This design was run with modified .lib files in place of the original ASAP7 PDK's. Gate delays, capacitances and power were changed (see the excerpt below), so these are not the results of the original ASAP7. The PDK's .lef, .gds and wire RC files are unchanged.

[src/rtl/byte_receiver_if.sv]
// Bundles the serial input and word-handshake signals of the JTAG byte
// receiver. The TAP side (master) drives enable, tdi and out_ready; the
// receiver (slave) presents the assembled word and its status flags.

interface byte_receiver_if #(
    parameter int WIDTH = 32
);
    localparam int COUNT_W = $clog2(WIDTH + 1);

    logic               enable;
    logic               tdi;
    logic [WIDTH-1:0]   out;
    logic               out_valid;
    logic               out_ready;
    logic               done;
    logic [COUNT_W-1:0] bit_count;
    logic               overflow;

    modport master (
        output enable,
        output tdi,
        output out_ready,
        input  out,
        input  out_valid,
        input  done,
        input  bit_count,
        input  overflow
    );

    modport slave (
        input  enable,
        input  tdi,
        input  out_ready,
        output out,
        output out_valid,
        output done,
        output bit_count,
        output overflow
    );
endinterface

[src/rtl/byte_receiver.sv]
// JTAG data-path deserializer. Samples TDI MSB first on every TCK rising
// edge while enable is high and assembles WIDTH-bit words back to back.
// Each completed word lands in a valid/ready holding register; a word that
// completes while the holding register is still full is dropped and the
// sticky overflow flag is raised.

module byte_receiver #(
    parameter int WIDTH = 32
) (
    input  logic            clk_tck,
    input  logic            reset,
    byte_receiver_if.slave  bus
);
    localparam int COUNT_W = $clog2(WIDTH + 1);

    localparam logic [0:0] IDLE  = 1'b0;
    localparam logic [0:0] SHIFT = 1'b1;

    logic [0:0]         state;
    // Only the low WIDTH-1 bits are ever needed: the top bit of a word is
    // shifted out at the very edge that completes it.
    logic [WIDTH-2:0]   sr;
    logic [COUNT_W-1:0] bit_count_q;
    logic [WIDTH-1:0]   out_q;
    logic               out_valid_q;
    logic               done_q;
    logic               overflow_q;

    logic [WIDTH-1:0]   next_word;
    logic               word_complete;
    logic               accept;

    assign next_word     = {sr, bus.tdi};
    assign word_complete = bus.enable && (bit_count_q == COUNT_W'(WIDTH - 1));
    assign accept        = out_valid_q && bus.out_ready;

    // Shift path: capture one bit per edge while enabled, wrap the counter
    // at a word boundary, and discard any partial word when enable drops.
    always_ff @(posedge clk_tck or posedge reset) begin
        if (reset) begin
            state       <= IDLE;
            sr          <= '0;
            bit_count_q <= '0;
        end else if (bus.enable) begin
            state <= SHIFT;
            sr    <= next_word[WIDTH-2:0];
            if (word_complete) begin
                bit_count_q <= '0;
            end else begin
                bit_count_q <= bit_count_q + COUNT_W'(1);
            end
        end else if (state == SHIFT) begin
            state       <= IDLE;
            sr          <= '0;
            bit_count_q <= '0;
        end
    end

    // Holding register: load a finished word when the slot is free or being
    // emptied on the same edge, otherwise drop it and flag overflow.
    always_ff @(posedge clk_tck or posedge reset) begin
        if (reset) begin
            out_q       <= '0;
            out_valid_q <= 1'b0;
            overflow_q  <= 1'b0;
        end else if (word_complete) begin
            if (!out_valid_q || bus.out_ready) begin
                out_q       <= next_word;
                out_valid_q <= 1'b1;
            end else begin
                overflow_q <= 1'b1;
            end
        end else if (accept) begin
            out_valid_q <= 1'b0;
        end
    end

    // One-cycle completion pulse, raised whether the word was kept or dropped.
    always_ff @(posedge clk_tck or posedge reset) begin
        if (reset) begin
            done_q <= 1'b0;
        end else begin
            done_q <= word_complete;
        end
    end

    assign bus.out       = out_q;
    assign bus.out_valid = out_valid_q;
    assign bus.done      = done_q;
    assign bus.bit_count = bit_count_q;
    assign bus.overflow  = overflow_q;

endmodule
[src/flat_wrapper.sv]
// flat-port wrapper written by rule: the top's interface ports become plain ports
module byte_receiver_flat 
#(
    parameter int WIDTH = 32
)
  (clk_tck, reset, bus_enable, bus_tdi, bus_out_ready, bus_out, bus_out_valid, bus_done, bus_bit_count, bus_overflow);
  byte_receiver_if #(.WIDTH(WIDTH)) bus_i ();
  input  logic clk_tck;
  input  logic reset;
  input wire logic [$bits(bus_i.enable)-1:0] bus_enable;
  input wire logic [$bits(bus_i.tdi)-1:0] bus_tdi;
  input wire logic [$bits(bus_i.out_ready)-1:0] bus_out_ready;
  output wire logic [$bits(bus_i.out)-1:0] bus_out;
  output wire logic [$bits(bus_i.out_valid)-1:0] bus_out_valid;
  output wire logic [$bits(bus_i.done)-1:0] bus_done;
  output wire logic [$bits(bus_i.bit_count)-1:0] bus_bit_count;
  output wire logic [$bits(bus_i.overflow)-1:0] bus_overflow;
  assign bus_i.enable = bus_enable;
  assign bus_i.tdi = bus_tdi;
  assign bus_i.out_ready = bus_out_ready;
  assign bus_out = bus_i.out;
  assign bus_out_valid = bus_i.out_valid;
  assign bus_done = bus_i.done;
  assign bus_bit_count = bus_i.bit_count;
  assign bus_overflow = bus_i.overflow;
  byte_receiver #(.WIDTH(WIDTH)) u_core (.clk_tck(clk_tck), .reset(reset), .bus(bus_i));
endmodule
[config.mk]
export PLATFORM = asap7
export DESIGN_NAME = byte_receiver_flat
export DESIGN_NICKNAME = d
export VERILOG_FILES = /design/src/rtl/byte_receiver_if.sv /design/src/rtl/byte_receiver.sv /design/src/flat_wrapper.sv
export SDC_FILE = /design/constraint.sdc
export NUM_CORES = 1
export LEC_CHECK = 0
export ABC_CLOCK_PERIOD_IN_PS = 230
export BC_NLDM_LIB_FILES = /design/modified/asap7sc7p5t_AO_RVT_FF_nldm_211120.lib /design/modified/asap7sc7p5t_INVBUF_RVT_FF_nldm_220122.lib /design/modified/asap7sc7p5t_OA_RVT_FF_nldm_211120.lib /design/modified/asap7sc7p5t_SIMPLE_RVT_FF_nldm_211120.lib /design/modified/asap7sc7p5t_SEQ_RVT_FF_nldm_220123.lib
export BUFFER_PORTS_ARGS = -buffer_cell BUFx4_ASAP7_75t_R
export CORE_ASPECT_RATIO = 1.2
export CORE_MARGIN = 1
export CORE_UTILIZATION = 43
export CORNER = BC
export DETAILED_ROUTE_END_ITERATION = 8
export GPL_TIMING_DRIVEN = 1
export SETUP_SLACK_MARGIN = 50.0
export SKIP_CTS_REPAIR_TIMING = 1
export SLEW_MARGIN = 20
export SYNTH_ARGS = -nofsm -noshare
export SYNTH_HDL_FRONTEND = slang
export SYNTH_SLANG_ARGS = --single-unit
[constraint.sdc]
# times in ps, capacitances in fF
create_clock -name clk_tck -period 230 [get_ports clk_tck]
set_input_delay 11.5 -clock clk_tck [delete_from_list [all_inputs] [get_ports clk_tck]]
set_output_delay 11.5 -clock clk_tck [all_outputs]
set_load 1 [all_outputs]
[asap7_excerpts/config.mk]
# Some lines of asap7/config.mk
# The design's config.mk overrides what is set with ?=.
export DONT_USE_CELLS          = *x1p*_ASAP7* *xp*_ASAP7*
export DONT_USE_CELLS          += SDF* ICG*
export IO_PLACER_H             ?= M4
export IO_PLACER_V             ?= M5
export PLACE_DENSITY ?= 0.60
export MIN_ROUTING_LAYER       ?= M2
export MIN_CLK_ROUTING_LAYER   ?= M4
export MAX_ROUTING_LAYER       ?= M7
[asap7_excerpts/tech.lef]
# Some lines of asap7/lef/asap7_tech_1x_201209.lef
LAYER M1
  TYPE ROUTING ;
  DIRECTION VERTICAL ;
  PITCH 0.036 ;
  WIDTH 0.018 ;
END M1
LAYER M2
  TYPE ROUTING ;
  DIRECTION HORIZONTAL ;
  WIDTH 0.018 ;
  PITCH 0.045 0.036 ;
END M2
LAYER M3
  TYPE ROUTING ;
  DIRECTION VERTICAL ;
  PITCH 0.036 ;
  WIDTH 0.018 ;
END M3
LAYER M4
  TYPE ROUTING ;
  DIRECTION HORIZONTAL ;
  PITCH 0.048 ;
  WIDTH 0.024 ;
END M4
LAYER M5
  TYPE ROUTING ;
  DIRECTION VERTICAL ;
  PITCH 0.048 ;
  WIDTH 0.024 ;
END M5
LAYER M6
  TYPE ROUTING ;
  DIRECTION HORIZONTAL ;
  PITCH 0.064 ;
  WIDTH 0.032 ;
END M6
LAYER M7
  TYPE ROUTING ;
  DIRECTION VERTICAL ;
  PITCH 0.064 ;
  WIDTH 0.032 ;
  TYPE ROUTING ;
  DIRECTION VERTICAL ;
END M7
# Some lines of asap7/lef/asap7sc7p5t_28_R_1x_220121a.lef
SITE asap7sc7p5t
  CLASS CORE ;
  SIZE 0.054 BY 0.270 ;
END asap7sc7p5t
[asap7_excerpts/setRC.tcl]
# Some lines of asap7/setRC.tcl
# kohm/um and fF/um, for estimates until the routed wires are extracted.
set_layer_rc -layer M2 -resistance 4.62311E-02 -capacitance 1.84542E-01
set_layer_rc -layer M3 -resistance 3.63251E-02 -capacitance 1.53955E-01
set_layer_rc -layer M4 -resistance 2.03083E-02 -capacitance 1.89434E-01
set_layer_rc -layer M5 -resistance 1.93005E-02 -capacitance 1.71593E-01
set_layer_rc -layer M6 -resistance 1.18619E-02 -capacitance 1.76146E-01
set_layer_rc -layer M7 -resistance 1.25311E-02 -capacitance 1.47030E-01
set_wire_rc -signal -resistance 3.23151E-02 -capacitance 1.73323E-01
set_wire_rc -clock -resistance 5.13971E-02 -capacitance 1.44549E-01
[asap7_excerpts/modified/cells.lib]
/* modified .lib (not the original values) */
/* Excerpt of the modified library that the flow read. Cells: for some kinds of gate, the type with
   the most instances after synthesis of run 1. It also covers part of the worst setup path after
   synthesis of run 1. Some of that path's arcs have their delay table, with only the index points
   near the path's slews and loads. Of an arc's conditions, only those that set its delay on the
   path are kept. Further tables are examples, with their first few index points only. Units and
   nominal conditions, the same in each file, are given once. Everything else is left out. */
/* /design/modified/asap7sc7p5t_AO_RVT_FF_nldm_211120.lib (modified) */
library (asap7sc7p5t_AO_RVT_FF_nldm_211120) {
  delay_model : table_lookup;
  capacitive_load_unit (1,ff);
  leakage_power_unit : "1pW";
  time_unit : "1ps";
  voltage_unit : "1V";
  nom_voltage : 0.77;
  lu_table_template (delay_template_7x7_x1) {
    variable_1 : input_net_transition;
    variable_2 : total_output_net_capacitance;
  }
  cell (AO21x1_ASAP7_75t_R) {
    area : 0.08748;
    leakage_power () {
      value : 41.0076;
    }
    pin (Y) {
      direction : output;
      function : "(A1 * A2) + (B)";
      timing () {
        related_pin : "A1";
        timing_sense : positive_unate;
        timing_type : combinational;
        cell_rise (delay_template_7x7_x1) {
          index_1 ("5, 10");
          index_2 ("0.72, 1.44, 2.88");
          values ( \
            "10.8288, 12.8265, 16.4047", \
            "11.5999, 13.6008, 17.1743" \
          );
        }
      }
    }
    pin (A1) {
      direction : input;
      capacitance : 0.545607;
    }
    pin (A2) {
      direction : input;
      capacitance : 0.558072;
    }
    pin (B) {
      direction : input;
      capacitance : 0.558327;
    }
  }
}
/* /design/modified/asap7sc7p5t_INVBUF_RVT_FF_nldm_220122.lib (modified) */
library (asap7sc7p5t_INVBUF_RVT_FF_nldm_211120) {
  lu_table_template (delay_template_7x7_x1) {
    variable_1 : input_net_transition;
    variable_2 : total_output_net_capacitance;
  }
  cell (BUFx2_ASAP7_75t_R) {
    area : 0.0729;
    leakage_power () {
      value : 84.3692;
    }
    pin (Y) {
      direction : output;
      function : "A";
    }
    pin (A) {
      direction : input;
      capacitance : 0.530879;
    }
  }
  cell (BUFx3_ASAP7_75t_R) {
    area : 0.08748;
    pin (Y) {
      direction : output;
      function : "A";
      timing () {
        related_pin : "A";
        timing_sense : positive_unate;
        timing_type : combinational;
        cell_fall (delay_template_7x7_x1) {
          index_1 ("5, 10, 20");
          index_2 ("5.76, 11.52");
          values ( \
            "14.1918, 18.3178", \
            "15.5749, 19.7026", \
            "18.2286, 22.3672" \
          );
        }
      }
    }
    pin (A) {
      direction : input;
      capacitance : 0.638032;
    }
  }
  cell (INVx1_ASAP7_75t_R) {
    area : 0.04374;
    leakage_power () {
      value : 16.9604;
    }
    pin (Y) {
      direction : output;
      function : "!A";
      timing () {
        related_pin : "A";
        timing_sense : negative_unate;
        timing_type : combinational;
        cell_rise (delay_template_7x7_x1) {
          index_1 ("5, 10");
          index_2 ("0.72, 1.44");
          values ( \
            "4.47881, 6.18182", \
            "5.75337, 7.632" \
          );
        }
      }
    }
    pin (A) {
      direction : input;
      capacitance : 0.642693;
    }
  }
}
/* /design/modified/asap7sc7p5t_OA_RVT_FF_nldm_211120.lib (modified) */
library (asap7sc7p5t_OA_RVT_FF_nldm_211120) {
  lu_table_template (delay_template_7x7_x1) {
    variable_1 : input_net_transition;
    variable_2 : total_output_net_capacitance;
  }
  power_lut_template (power_template_7x7_x1) {
    variable_1 : input_transition_time;
    variable_2 : total_output_net_capacitance;
  }
  cell (OA21x2_ASAP7_75t_R) {
    area : 0.10206;
    leakage_power () {
      value : 74.5876;
    }
    pin (Y) {
      direction : output;
      function : "(A1 * B) + (A2 * B)";
      timing () {
        related_pin : "B";
        timing_sense : positive_unate;
        timing_type : combinational;
        when : "(A1 * !A2)";
        cell_rise (delay_template_7x7_x1) {
          index_1 ("10, 20");
          index_2 ("1.44, 2.88");
          values ( \
            "18.6812, 21.4599", \
            "20.6354, 23.4103" \
          );
        }
      }
      internal_power () {
        related_pin : "B";
        when : "(!A1 * A2)";
        rise_power (power_template_7x7_x1) {
          index_1 ("5, 10, 20");
          index_2 ("1.44, 2.88, 5.76");
          values ( \
            "0.139293, 0.145739, 0.152922", \
            "0.135508, 0.141526, 0.149091", \
            "0.132457, 0.136764, 0.139416" \
          );
        }
      }
    }
    pin (A1) {
      direction : input;
      capacitance : 0.649275;
    }
    pin (A2) {
      direction : input;
      capacitance : 0.680915;
    }
    pin (B) {
      direction : input;
      capacitance : 0.668137;
    }
  }
}
/* /design/modified/asap7sc7p5t_SIMPLE_RVT_FF_nldm_211120.lib (modified) */
library (asap7sc7p5t_SIMPLE_RVT_FF_nldm_250407) {
  lu_table_template (delay_template_7x7) {
    variable_1 : input_net_transition;
    variable_2 : total_output_net_capacitance;
  }
  power_lut_template (power_template_7x7) {
    variable_1 : input_transition_time;
    variable_2 : total_output_net_capacitance;
  }
  cell (AND2x2_ASAP7_75t_R) {
    area : 0.08748;
    cell_leakage_power : 57.5754;
    leakage_power () {
      value : 57.5754;
    }
    pin (Y) {
      direction : output;
      function : "(A * B)";
    }
    pin (A) {
      direction : input;
      capacitance : 0.407179;
    }
    pin (B) {
      direction : input;
      capacitance : 0.415448;
    }
  }
  cell (AND5x1_ASAP7_75t_R) {
    area : 0.11664;
    pin (Y) {
      direction : output;
      function : "(A * B * C * D * E)";
      timing () {
        related_pin : "D";
        timing_sense : positive_unate;
        timing_type : combinational;
        cell_fall (delay_template_7x7) {
          index_1 ("10, 20");
          index_2 ("5.76, 11.52");
          values ( \
            "23.637, 34.2586", \
            "26.2929, 36.9063" \
          );
        }
      }
    }
    pin (A) {
      direction : input;
      capacitance : 0.407362;
    }
    pin (B) {
      direction : input;
      capacitance : 0.375148;
    }
    pin (C) {
      direction : input;
      capacitance : 0.374131;
    }
    pin (D) {
      direction : input;
      capacitance : 0.373899;
    }
    pin (E) {
      direction : input;
      capacitance : 0.403492;
    }
  }
  cell (NAND2x1_ASAP7_75t_R) {
    area : 0.08748;
    cell_leakage_power : 56.2276;
    leakage_power () {
      value : 56.2276;
    }
    pin (Y) {
      direction : output;
      function : "(!A) + (!B)";
      timing () {
        related_pin : "B";
        timing_sense : negative_unate;
        timing_type : combinational;
        cell_rise (delay_template_7x7) {
          index_1 ("10, 20");
          index_2 ("0.72, 1.44");
          values ( \
            "8.74033, 11.1064", \
            "11.2517, 14.3808" \
          );
        }
      }
    }
    pin (A) {
      direction : input;
      capacitance : 0.938713;
    }
    pin (B) {
      direction : input;
      capacitance : 0.940078;
    }
  }
  cell (NOR2x1_ASAP7_75t_R) {
    area : 0.08748;
    cell_leakage_power : 40.3682;
    leakage_power () {
      value : 40.3682;
    }
    pin (Y) {
      direction : output;
      function : "(!A * !B)";
    }
    pin (A) {
      direction : input;
      capacitance : 1.03497;
    }
    pin (B) {
      direction : input;
      capacitance : 1.04898;
    }
  }
  cell (NOR3x1_ASAP7_75t_R) {
    area : 0.16038;
    pin (Y) {
      direction : output;
      function : "(!A * !B * !C)";
      timing () {
        related_pin : "B";
        timing_sense : negative_unate;
        timing_type : combinational;
        cell_fall (delay_template_7x7) {
          index_1 ("10, 20, 40, 80");
          index_2 ("0.72, 1.44");
          values ( \
            "9.2599, 10.9697", \
            "11.667, 13.6932", \
            "14.989, 17.569", \
            "19.541, 22.9581" \
          );
        }
      }
    }
    pin (A) {
      direction : input;
      capacitance : 1.36347;
    }
    pin (B) {
      direction : input;
      capacitance : 1.32667;
    }
    pin (C) {
      direction : input;
      capacitance : 1.28934;
    }
  }
  cell (OR3x1_ASAP7_75t_R) {
    area : 0.08748;
    cell_leakage_power : 53.877;
    leakage_power () {
      value : 53.877;
    }
    pin (Y) {
      direction : output;
      function : "(A) + (B) + (C)";
      timing () {
        related_pin : "A";
        timing_sense : positive_unate;
        timing_type : combinational;
        cell_rise (delay_template_7x7) {
          index_1 ("5, 10");
          index_2 ("0.72, 1.44");
          values ( \
            "10.0854, 12.1868", \
            "11.5061, 13.6102" \
          );
        }
      }
      internal_power () {
        related_pin : "C";
        rise_power (power_template_7x7) {
          index_1 ("5, 10, 20");
          index_2 ("0.72, 1.44, 2.88");
          values ( \
            "0.202949, 0.20959, 0.215041", \
            "0.197897, 0.203178, 0.209433", \
            "0.193157, 0.19788, 0.2037" \
          );
        }
      }
    }
    pin (A) {
      direction : input;
      capacitance : 0.679843;
    }
    pin (B) {
      direction : input;
      capacitance : 0.637714;
    }
    pin (C) {
      direction : input;
      capacitance : 0.672119;
    }
  }
  cell (TIEHIx1_ASAP7_75t_R) {
    area : 0.04374;
    cell_leakage_power : 0.423775;
    leakage_power () {
      value : 0.423775;
    }
    pin (H) {
      direction : output;
      function : "1";
    }
  }
}
/* /design/modified/asap7sc7p5t_SEQ_RVT_FF_nldm_220123.lib (modified) */
library (asap7sc7p5t_SEQ_RVT_FF_nldm_220123) {
  lu_table_template (delay_template_7x7) {
    variable_1 : input_net_transition;
    variable_2 : total_output_net_capacitance;
  }
  power_lut_template (passive_power_template_7x1) {
    variable_1 : input_transition_time;
  }
  cell (DFFASRHQNx1_ASAP7_75t_R) {
    area : 0.37908;
    leakage_power () {
      value : 127.75;
    }
    pin (QN) {
      direction : output;
      function : "IQN";
      timing () {
        related_pin : "CLK";
        timing_sense : non_unate;
        timing_type : rising_edge;
        cell_rise (delay_template_7x7) {
          index_1 ("5, 10, 20");
          index_2 ("1.44, 2.88, 5.76");
          values ( \
            "43.3091, 49.5468, 59.9022", \
            "44.9411, 51.1817, 61.5351", \
            "47.8388, 54.079, 64.4355" \
          );
        }
      }
    }
    pin (CLK) {
      direction : input;
      capacitance : 0.538373;
      internal_power () {
        when : "(!D * !RESETN * !SETN * !QN)";
        rise_power (passive_power_template_7x1) {
          index_1 ("5, 10, 20");
          values ( \
            "0.257565, 0.253838, 0.250228" \
          );
        }
      }
    }
    pin (D) {
      direction : input;
      capacitance : 0.667069;
    }
    pin (RESETN) {
      direction : input;
      capacitance : 0.859113;
    }
    pin (SETN) {
      direction : input;
      capacitance : 1.24597;
    }
    ff (IQN,IQNN) {
      clear : "!SETN";
      clocked_on : "CLK";
      next_state : "!D";
      preset : "!RESETN";
    }
  }
}
(results with the modified .lib)
The excerpt's cells in the synthesized netlist of run 1:

Instances and area
* DFFASRHQNx1: count 73, area 27.673 um2
* INVx1: count 44, area 1.925 um2
* OR3x1: count 33, area 2.887 um2
* OA21x2: count 32, area 3.266 um2
* NAND2x1: count 32, area 2.799 um2
* BUFx2: count 14, area 1.021 um2
* AO21x1: count 7, area 0.612 um2
* BUFx3: count 4, area 0.350 um2
* AND2x2: count 3, area 0.262 um2
* NOR2x1: count 2, area 0.175 um2
* NOR3x1: count 1, area 0.160 um2
* AND5x1: count 1, area 0.117 um2
* TIEHIx1: count 1, area 0.044 um2
* types not in the excerpt (8): count 41, area 4.564 um2
* total: count 288, area 45.854 um2

Slew, load and delay along the worst setup path after synthesis of run 1:

No wires, ideal clock.

* path kind: register to register
* clock arrival at the launching flip-flop: 0.0 ps

Arc by arc
* DFFASRHQNx1: arc CLK to QN, edge in and out rise to rise, input transition 0.0 ps, fanout 4, output load 3.23 fF, cell delay 49.2 ps, arrival at the output 49.2 ps
* NOR3x1: arc B to Y, edge in and out rise to fall, input transition 31.5 ps, fanout 3, output load 1.25 fF, cell delay 15.3 ps, arrival at the output 64.5 ps
* AND5x1: arc D to Y, edge in and out fall to fall, input transition 17.5 ps, fanout 1, output load 0.64 fF, cell delay 16.2 ps, arrival at the output 80.7 ps
* BUFx3: arc A to Y, edge in and out fall to fall, input transition 5.2 ps, fanout 9, output load 6.33 fF, cell delay 14.6 ps, arrival at the output 95.3 ps
* BUFx3: arc A to Y, edge in and out fall to fall, input transition 11.7 ps, fanout 10, output load 9.40 fF, cell delay 18.6 ps, arrival at the output 113.9 ps
* NAND2x1: arc B to Y, edge in and out fall to rise, input transition 16.0 ps, fanout 1, output load 0.67 fF, cell delay 10.0 ps, arrival at the output 124.0 ps
* OA21x2: arc B to Y, edge in and out rise to rise, input transition 16.1 ps, fanout 1, output load 0.67 fF, cell delay 18.4 ps, arrival at the output 142.4 ps

* arrival time: 142.4 ps
* required time: 214.3 ps
* slack: 71.9 ps

(results with the modified .lib)
==> results of run 1 <==
[worst max-delay path, cell delays in order (launching register included)]
cell and delay [ps]:
DFFASRHQNx1 55, NOR3x1 16, AND5x2 26, BUFx6f 19, NAND2x1 15, OA21x2 19
[final timing paths]
| check | cells after the start | slack [ps] | end |
|---|---|---|---|
| setup / recovery | 5 | 56 | u_core.bus.out[23] |
| hold / removal | 3 | 0.9 | u_core.sr[24] |
| setup reg to reg | 5 | 56 | u_core.bus.out[23] |
| hold reg to reg | 1 | 43 | u_core.sr[10] |
| max in group asynchronous | 4 | 162 | u_core.bus.done |
| min in group clk_tck | 2 | 2 | u_core.state |
[power groups by stage]
stage	combinational, uW	sequential, uW	clock, uW
final	86.5	231	345
after global routing	92.3	232	364
after CTS	78.1	233	351
after detailed placement	77.9	238	0
after global placement	77.8	238	0
after floorplan	57.8	237	0
[synth_stat cells, drive strengths merged]
cell / instances / share of area, %
INV: 45 / 4.3
AND5: 1 / 0.25
BUF: 18 / 3.0
DFFASRHQN: 73 / 60
OA211: 2 / 0.51
OR5: 1 / 0.25
AND4: 1 / 0.22
NOR2: 2 / 0.38
OR2: 3 / 0.57
AO21: 7 / 1.3
AND2: 3 / 0.57
OA21: 32 / 7.1
OR3: 33 / 6.3
TIEHI: 1 / 0.095
OAI21: 30 / 7.6
NAND2: 32 / 6.1
AND3: 2 / 0.38
AO32: 1 / 0.25
NOR3: 1 / 0.35
[registers in the layout, indices dropped and copies added, names as in the netlist]
signal and cells:
u_core.bus.done 1, u_core.bus.bit_count 6, u_core.state 1, u_core.bus.out 32, u_core.bus.out_valid 1, u_core.sr 31, u_core.bus.overflow 1
[through the flow]
step / hold slack [ps] / total power (uW)
2_1_floorplan: 0.830 / 295
3_3_place_gp: 28.0 / 316
3_5_place_dp: 28.5 / 316
6_report: 0.872 / 663
5_1_grt: 1.89 / 688
4_1_cts: -15.5 / 661
[cells by family after synthesis]
group                  count (synthesis)  share of synthesized area [%]
and+or+nand+nor                       79                           15.4
DFF                                   73                           60.3
AOI/OAI and AO/OA                     72                           16.9
buffers and inverters                 63                           7.31
other                                  1                         0.0954
[routing by layer]
metal / up-vias / track usage [%] / share of wire (%)
M1: 1096 / - / -
M2: 1628 / 14.5 / 41
M3: 124 / 11.8 / 48
M4: 37 / 1.84 / 5.7
M5: 0 / 3.61 / 4.5
M6: 0 / 0 / 0
M7: - / 0 / 0
[area by class of cell]
cell class              instances  area share, %
clock buffers                  15           3.10
clock inverters                 1          0.126
inverters                      45           3.45
multi-input cells             151           25.9
flip-flops and latches         73           47.8
well taps                      82           4.13
tie cells                      73           5.52
repair buffers                 58           9.98
==> impl_metrics.json, run 1 <==
{
  "status": "finished, final reports clean",
  "wl_m2_um": 310,
  "min_period_ps": 174,
  "p_seq_share_pct": 34.9,
  "layout-drive-gt1-share_pct": 28.1,
  "numCtsBuffers": 9,
  "worstSetupEndpointType": "register",
  "syn_area_um2": 45.9,
  "netlist-cell-type-count": 21,
  "drt_iter0_drc": 40,
  "synth_seq_cells": 73,
  "h-tree-depth": 3,
  "area_growth_pct": 26.2,
  "final_cell_mix": "DFFASRHQNx1 (73), TIEHIx1 (73), BUFx4 (56)",
  "drv_slew": 0,
  "maxCapViolCount": 0,
  "fillerInstances": 598,
  "antenna_cells": 0,
  "core_area_um2": 104,
  "ant_nets": 0,
  "core.rowCount": 41,
  "fmax_mhz": 5730,
  "grt_pass1_vias": 2657,
  "grt_usage_pct": 6.38,
  "final.setup_skew_ps": 2.30,
  "cts-root-buf": "BUFx4",
  "worst_pin_slew_ps": 115,
  "dpl-instance-area_um2": 55.3,
  "grt-ovfl-total": 0,
  "cp_max_fo": 32,
  "die_width_um": 11.4,
  "leakagePower_uw": 0.0210,
  "crit_type": "reg -> reg",
  "switching_share_pct": 35.4,
  "avgSynthCellArea_um2": 0.159,
  "cts_buffer_depth": 2,
  "post-route-period-util_pct": 75.9,
  "initial_core_util_pct": 44.1,
  "syn-instance-count": 288,
  "ir_drop_v": 0.00348,
  "critPathArrivalTime_ps": 200,
  "clkTransAtPathRegs_ps": 15,
  "required_ps": 255,
  "drc": 0,
  "finalSetupViolCount": 0,
  "die_area_um2": 152,
  "finalNonFillerCells": 498,
  "seq_area_frac_synth_pct": 60.3,
  "timing.slew.headroom_pct": 64.1,
  "cts.sinks": 73,
  "power_frac_clock_pct": 52.1,
  "p_per_area_mw_per_mm2": 11500,
  "pre_cts_ws_ps": 54.3,
  "yosysWarnings": 1,
  "gp_congestion": 0.513,
  "reg2reg_from": "u_core.bus.bit_count[0]",
  "dp_cells": 475,
  "port_buffers": 45,
  "num_io_pins": 46,
  "postLayoutCoreUtil_pct": 55.6,
  "crit_path_start": "u_core.bus.bit_count[0]",
  "pwr-share-comb_pct": 13.0,
  "grt_pass1_wl_um": 1260,
  "internal_power_uw": 429,
  "dp_hpwl_um": 498,
  "final_area_um2": 57.9,
  "worst_slack_ps": 55.5,
  "rsz0062_at_grt": "no",
  "hold_path.class": "in -> async",
  "m4_length_um": 43,
  "routedWlPerCell_um": 1.50,
  "m3_length_um": 360,
  "dr_total_vias": 2885,
  "avgViaCountPerCell": 5.79,
  "drt_pre_antenna_iters": 2,
  "finalNetCount": 416,
  "grt_max_degree": 43,
  "cts_tree": "done",
  "wirelength_um": 748,
  "switchingPower_uw": 235,
  "setup_tns_ps": 0,
  "clkLatencyLatePin_ps": 39,
  "area.sequential_um2": 27.7,
  "multiInputGateArea_um2": 15.0,
  "fp.dieH_um": 13.3,
  "hold_viol": 0,
  "startpoint_type": "register"
}
No activity file was read; power rests on OpenSTA's default activity.
==> run 2: changes to the inputs <==
--- a/config.mk
+++ b/config.mk
@@ -5,7 +5,7 @@
 export SDC_FILE = /design/constraint.sdc
 export NUM_CORES = 1
 export LEC_CHECK = 0
-export ABC_CLOCK_PERIOD_IN_PS = 230
+export ABC_CLOCK_PERIOD_IN_PS = 150
 export BC_NLDM_LIB_FILES = /design/modified/asap7sc7p5t_AO_RVT_FF_nldm_211120.lib /design/modified/asap7sc7p5t_INVBUF_RVT_FF_nldm_220122.lib /design/modified/asap7sc7p5t_OA_RVT_FF_nldm_211120.lib /design/modified/asap7sc7p5t_SIMPLE_RVT_FF_nldm_211120.lib /design/modified/asap7sc7p5t_SEQ_RVT_FF_nldm_220123.lib
 export BUFFER_PORTS_ARGS = -buffer_cell BUFx4_ASAP7_75t_R
 export CORE_ASPECT_RATIO = 1.2
@@ -14,6 +14,7 @@
 export CORNER = BC
 export DETAILED_ROUTE_END_ITERATION = 8
 export GPL_TIMING_DRIVEN = 1
+export PLACE_DENSITY = 0.66
 export SETUP_SLACK_MARGIN = 50.0
 export SKIP_CTS_REPAIR_TIMING = 1
 export SLEW_MARGIN = 20
==> constraint.sdc (replaced) <==
# times in ps, capacitances in fF
create_clock -name clk_tck -period 150 [get_ports clk_tck]
set_input_delay 7.5 -clock clk_tck [delete_from_list [all_inputs] [get_ports clk_tck]]
set_output_delay 7.5 -clock clk_tck [all_outputs]
set_load 1 [all_outputs]
(results with the modified .lib)
==> impl_metrics.json, run 2 (synthesis results as in run 1) <==
{
  "dr_total_vias": 3248,
  "cts_buffer_depth": 2,
  "total_power_uw": 995,
  "leakagePower_uw": 0.0306,
  "critPathSlowestCell": "DFFASRHQNx1",
  "initial_core_util_pct": 44.1,
  "grt_usage_pct": 6.68,
  "numCtsBuffers": 9,
  "port_buffers": 45,
  "die_width_um": 11.4,
  "finalSetupViolCount": 34,
  "multiInputGateArea_um2": 17.1,
  "worstSetupEndpointType": "register",
  "ir_drop_v": 0.00547,
  "clkTransAtPathRegs_ps": 15,
  "avgViaCountPerCell": 5.84,
  "layout-drive-gt1-share_pct": 44.7,
  "grt_pass1_vias": 2858,
  "largest_reg_flops": 32,
  "final_cell_mix": "DFFASRHQNx1 (73), TIEHIx1 (73), BUFx3 (41)",
  "area.sequential_um2": 27.7,
  "worst_slack_ps": -9.84,
  "hold_viol": 0,
  "drt_iter0_drc": 90,
  "dp_hpwl_um": 543,
  "required_ps": 175,
  "status": "complete, but fails checks",
  "setup_tns_ps": -257,
  "die_area_um2": 152,
  "timing.slew.headroom_pct": 76.3,
  "grt-ovfl-total": 0,
  "p_per_area_mw_per_mm2": 15000,
  "post-route-period-util_pct": 107,
  "cts.sinks": 73,
  "routedWlPerCell_um": 1.59,
  "reg2reg_depth": 5,
  "h-tree-depth": 3,
  "area_growth_pct": 44.3,
  "drt_pre_antenna_iters": 3,
  "cts_tree": "done",
  "clkLatencyLatePin_ps": 40,
  "crit_type": "reg -> reg",
  "min_period_ps": 160,
  "gp_congestion": 0.506,
  "cp_cell_sequence": "NOR3x1 > AND5x2 > BUFx6f > NAND2x2 > OA21x2",
  "grt_pass1_wl_um": 1330,
  "ant_nets": 0,
  "hold_depth": 4,
  "drv_slew": 0,
  "wirelength_um": 885,
  "core_area_um2": 104,
  "worst_pin_slew_ps": 75.7,
  "fmax_mhz": 6260,
  "cp_max_fo": 7,
  "num_io_pins": 46,
  "final.setup_skew_ps": 2.77,
  "grt_max_degree": 33,
  "drc": 0,
  "postLayoutCoreUtil_pct": 63.6,
  "hold_path.class": "in -> reg",
  "antenna_cells": 0,
  "core.rowCount": 41,
  "rsz0062_at_grt": "yes",
  "startpoint_type": "register",
  "maxCapViolCount": 0,
  "critPathArrivalTime_ps": 184,
  "finalNetCount": 474,
  "fp.dieH_um": 13.3,
  "cts-root-buf": "BUFx4",
  "violations": "setup timing",
  "fillerInstances": 560,
  "slowest_delay_ps": 52
}
-- run 2: changes by cell type in the layout (fill, tap and decap cells not counted), sizes merged --
cell | before | now
BUF | 73 | 125
AND5 | 1 | 2
INV | 46 | 51
-- run 2: critical path: cells and delay by family, from the launching register on --
kind / cells / cell delay (ps)
simple gates: 3 / 53
compound gates: 1 / 19
flops: 1 / 52
buf+inv: 1 / 16
-- run 2: layout make-up --
cell class	count	share of cell area, %
flip-flops and latches	73	41.8
multi-input cells	152	25.8
repair buffers	115	18.4
tie cells	73	4.83
well taps	82	3.61
inverters	45	3.26
clock buffers	10	1.54
clock inverters	6	0.705
-- run 2: layer usage --
| layer | routed length, um | vias up | track usage (%) |
|---|---|---|---|
| M7 | 0 | - | 0 |
| M6 | 0 | 0 | 0 |
| M5 | 28 | 0 | 2.88 |
| M1 | - | 1216 | - |
| M2 | 323 | 1841 | 14.9 |
| M4 | 61 | 37 | 2.04 |
| M3 | 471 | 154 | 13.2 |
-- run 2: worst paths after layout --
check	start	end	slack, ps
setup / recovery	u_core.bus.bit_count[1]	u_core.bus.out[3]	-10
max in group asynchronous	reset	u_core.sr[9]	92
hold reg to reg	u_core.sr[9]	u_core.sr[10]	42
hold / removal	bus_enable	u_core.bus.bit_count[3]	7
setup reg to reg	u_core.bus.bit_count[1]	u_core.bus.out[3]	-10
min in group asynchronous	reset	u_core.bus.out[7]	11
-- run 2: stage by stage --
step | instance area (um2) | std cells | hold WS [ps] | worst slack (ps)
floorplan | 51.7 | 360 | -3.17 | -5.98
global placement | 58.5 | 487 | 17.3 | -7.75
detailed placement | 58.5 | 487 | 17.3 | -13.2
CTS | 60.0 | 503 | -27.2 | -16.4
global route | 66.2 | 556 | 6.01 | -13.4
finish | 66.2 | 556 | 6.67 | -9.84
-- run 2: report_power, final --
part           total (uW)  switching, uW  internal, uW  leakage, uW
sequential            355           19.5           336      0.00492
combinational         195            103          91.2       0.0248
clock                 444            275           169     0.000908
total                 995            398           596       0.0306
==> run 3: changes to the inputs <==
--- a/config.mk
+++ b/config.mk
@@ -10,11 +10,11 @@
 export BUFFER_PORTS_ARGS = -buffer_cell BUFx4_ASAP7_75t_R
 export CORE_ASPECT_RATIO = 1.2
 export CORE_MARGIN = 1
-export CORE_UTILIZATION = 43
+export CORE_UTILIZATION = 50
 export CORNER = BC
 export DETAILED_ROUTE_END_ITERATION = 8
 export GPL_TIMING_DRIVEN = 1
-export PLACE_DENSITY = 0.66
+export PLACE_DENSITY = 0.75
 export SETUP_SLACK_MARGIN = 50.0
 export SKIP_CTS_REPAIR_TIMING = 1
 export SLEW_MARGIN = 20
(results with the modified .lib)
==> impl_metrics.json, run 3 (synthesis results as in run 1) <==
{
  "status": "complete, but fails checks",
  "violations": "setup timing",
  "final_cell_mix": "DFFASRHQNx1 (73), TIEHIx1 (73), BUFx3 (45)",
  "wl_m2_um": 300,
  "critPathArrivalTime_ps": 198,
  "dpl-instance-area_um2": 58.3,
  "antenna_cells": 0,
  "crit_path_start": "u_core.bus.bit_count[2]",
  "grt_max_degree": 35,
  "hold_depth": 5,
  "internal_power_uw": 740,
  "total_power_uw": 1140,
  "fmax_mhz": 6170,
  "initial_core_util_pct": 51.4,
  "required_ps": 186,
  "crit_type": "reg -> reg",
  "multiInputGateArea_um2": 16.7,
  "drt_iter0_drc": 45,
  "hold_viol": 0,
  "clkTransAtPathRegs_ps": 23,
  "largest_reg_flops": 32,
  "grt_usage_pct": 7.73,
  "worstSetupEndpointType": "register",
  "timing.slew.headroom_pct": 80.6,
  "startpoint_type": "register",
  "grt-ovfl-total": 0,
  "num_io_pins": 46,
  "ant_nets": 0,
  "area_growth_pct": 44.0,
  "worst_slack_ps": -12.1,
  "port_buffers": 45,
  "core.rowCount": 38,
  "h-tree-depth": 3,
  "m4_length_um": 72,
  "drc": 0,
  "rsz0062_at_grt": "yes",
  "final.setup_skew_ps": 3.92,
  "maxCapViolCount": 0,
  "post-route-period-util_pct": 108,
  "area.sequential_um2": 27.7,
  "ir_drop_v": 0.00691,
  "finalNetCount": 472,
  "fp.dieH_um": 12.5,
  "final_area_um2": 66.0,
  "core_area_um2": 89.2,
  "drv_slew": 0,
  "finalNonFillerCells": 548,
  "worst_pin_slew_ps": 62.0,
  "slowest_delay_ps": 56,
  "die_area_um2": 134,
  "hold_path.class": "in -> reg",
  "leakagePower_uw": 0.0308,
  "cts_tree": "done",
  "dp_hpwl_um": 562,
  "power_frac_clock_pct": 52.7,
  "cp_num_buf_inv": 0,
  "numCtsBuffers": 9,
  "cts-root-buf": "BUFx2",
  "p_per_area_mw_per_mm2": 17200,
  "grt_pass1_wl_um": 1310,
  "drt_pre_antenna_iters": 3,
  "ff2ff_setup_slack_ps": -12,
  "routedWlPerCell_um": 1.57,
  "gp_congestion": 0.538,
  "cts.sinks": 73,
  "switchingPower_uw": 395,
  "min_period_ps": 162,
  "clkLatencyLatePin_ps": 40,
  "fillerInstances": 427,
  "crit_cells": 4,
  "crit_end": "u_core.bus.bit_count[4]",
  "cpMostUsedCell": "OR3x1",
  "switching_share_pct": 34.8,
  "grt_pass1_vias": 2876,
  "die_width_um": 10.7,
  "wirelength_um": 859,
  "dp_cells": 484,
  "cts_buffer_depth": 2,
  "pwr-share-comb_pct": 16.2,
  "cp_cell_sequence": "OR3x1 > OR3x1 > OR2x2 > OA211x2",
  "m3_length_um": 460,
  "pre_cts_ws_ps": -9.66,
  "p_seq_share_pct": 31.1,
  "critPathSlowestCell": "DFFASRHQNx1",
  "dr_total_vias": 3232,
  "avgViaCountPerCell": 5.90,
  "timing.hold.ws_ps": 6.57,
  "cp_max_fo": 3,
  "reg2reg_to": "u_core.bus.bit_count[4]",
  "reg2reg_depth": 4,
  "reg2reg_from": "u_core.bus.bit_count[2]",
  "finalSetupViolCount": 34,
  "crit_family": "simple AND/OR/NAND/NOR gates",
  "layout-drive-gt1-share_pct": 44.3
}
-- run 3: cell types whose count changed in the layout (fill, tap and decap cells not counted), moves of 3 or more --
cell     delta
BUFx3       +4
BUFx6f      -3
BUFx2       +7
BUFx4       -9
BUFx16f     +4
INVx4       -3
-- run 3: per-stage QoR --
stage / utilization (%) / setup TNS (ps)
3_3_place_gp: 65.3 / -91.9
3_5_place_dp: 65.3 / -221
4_1_cts: 67.8 / -353
5_1_grt: 74.0 / -401
2_1_floorplan: - / -105
6_report: 74.0 / -299
-- run 3: layout make-up --
class                           count  share of cell area [%]
Sequential cell                    73                    41.9
Multi-Input combinational cell    151                    25.3
Timing Repair Buffer              114                    18.0
Tie cell                           73                    4.84
Tap cell                           76                    3.36
Inverter                           45                    3.25
Clock buffer                       14                    3.09
Clock inverter                      2                   0.221
-- run 3: worst min-delay path by stage --
| stage | startpoint | to | slack, ps |
|---|---|---|---|
| floorplan | bus_enable | u_core.state | -3 |
| global placement | bus_tdi | u_core.sr[0] | 24 |
| detailed placement | bus_tdi | u_core.sr[0] | 25 |
| CTS | bus_tdi | u_core.sr[0] | -21 |
| global route | bus_out_ready | u_core.bus.overflow | 4 |
| finish | bus_out_ready | u_core.bus.overflow | 7 |
-- run 3: per-layer routing --
layer  vias up  share of wire, %  track usage (%)
M1        1208                 -                -
M2        1813                35             16.6
M3         173                54             15.6
M4          38               8.4             2.72
M5           0               3.0             3.33
M6           0                 0                0
M7           -                 0                0
-- run 3: worst reg2reg max path, delay by kind of cell (launching register included) --
family | cells | stage delay, ps
simple gates | 3 | 74
flops | 1 | 56
compound gates | 1 | 27
-- run 3: power groups by stage --
stage	Clock [uW]	Combinational, uW	Sequential [uW]
floorplan	0	89.3	365
global placement	0	139	364
detailed placement	0	139	365
CTS	601	140	354
global route	625	192	355
finish	598	183	354
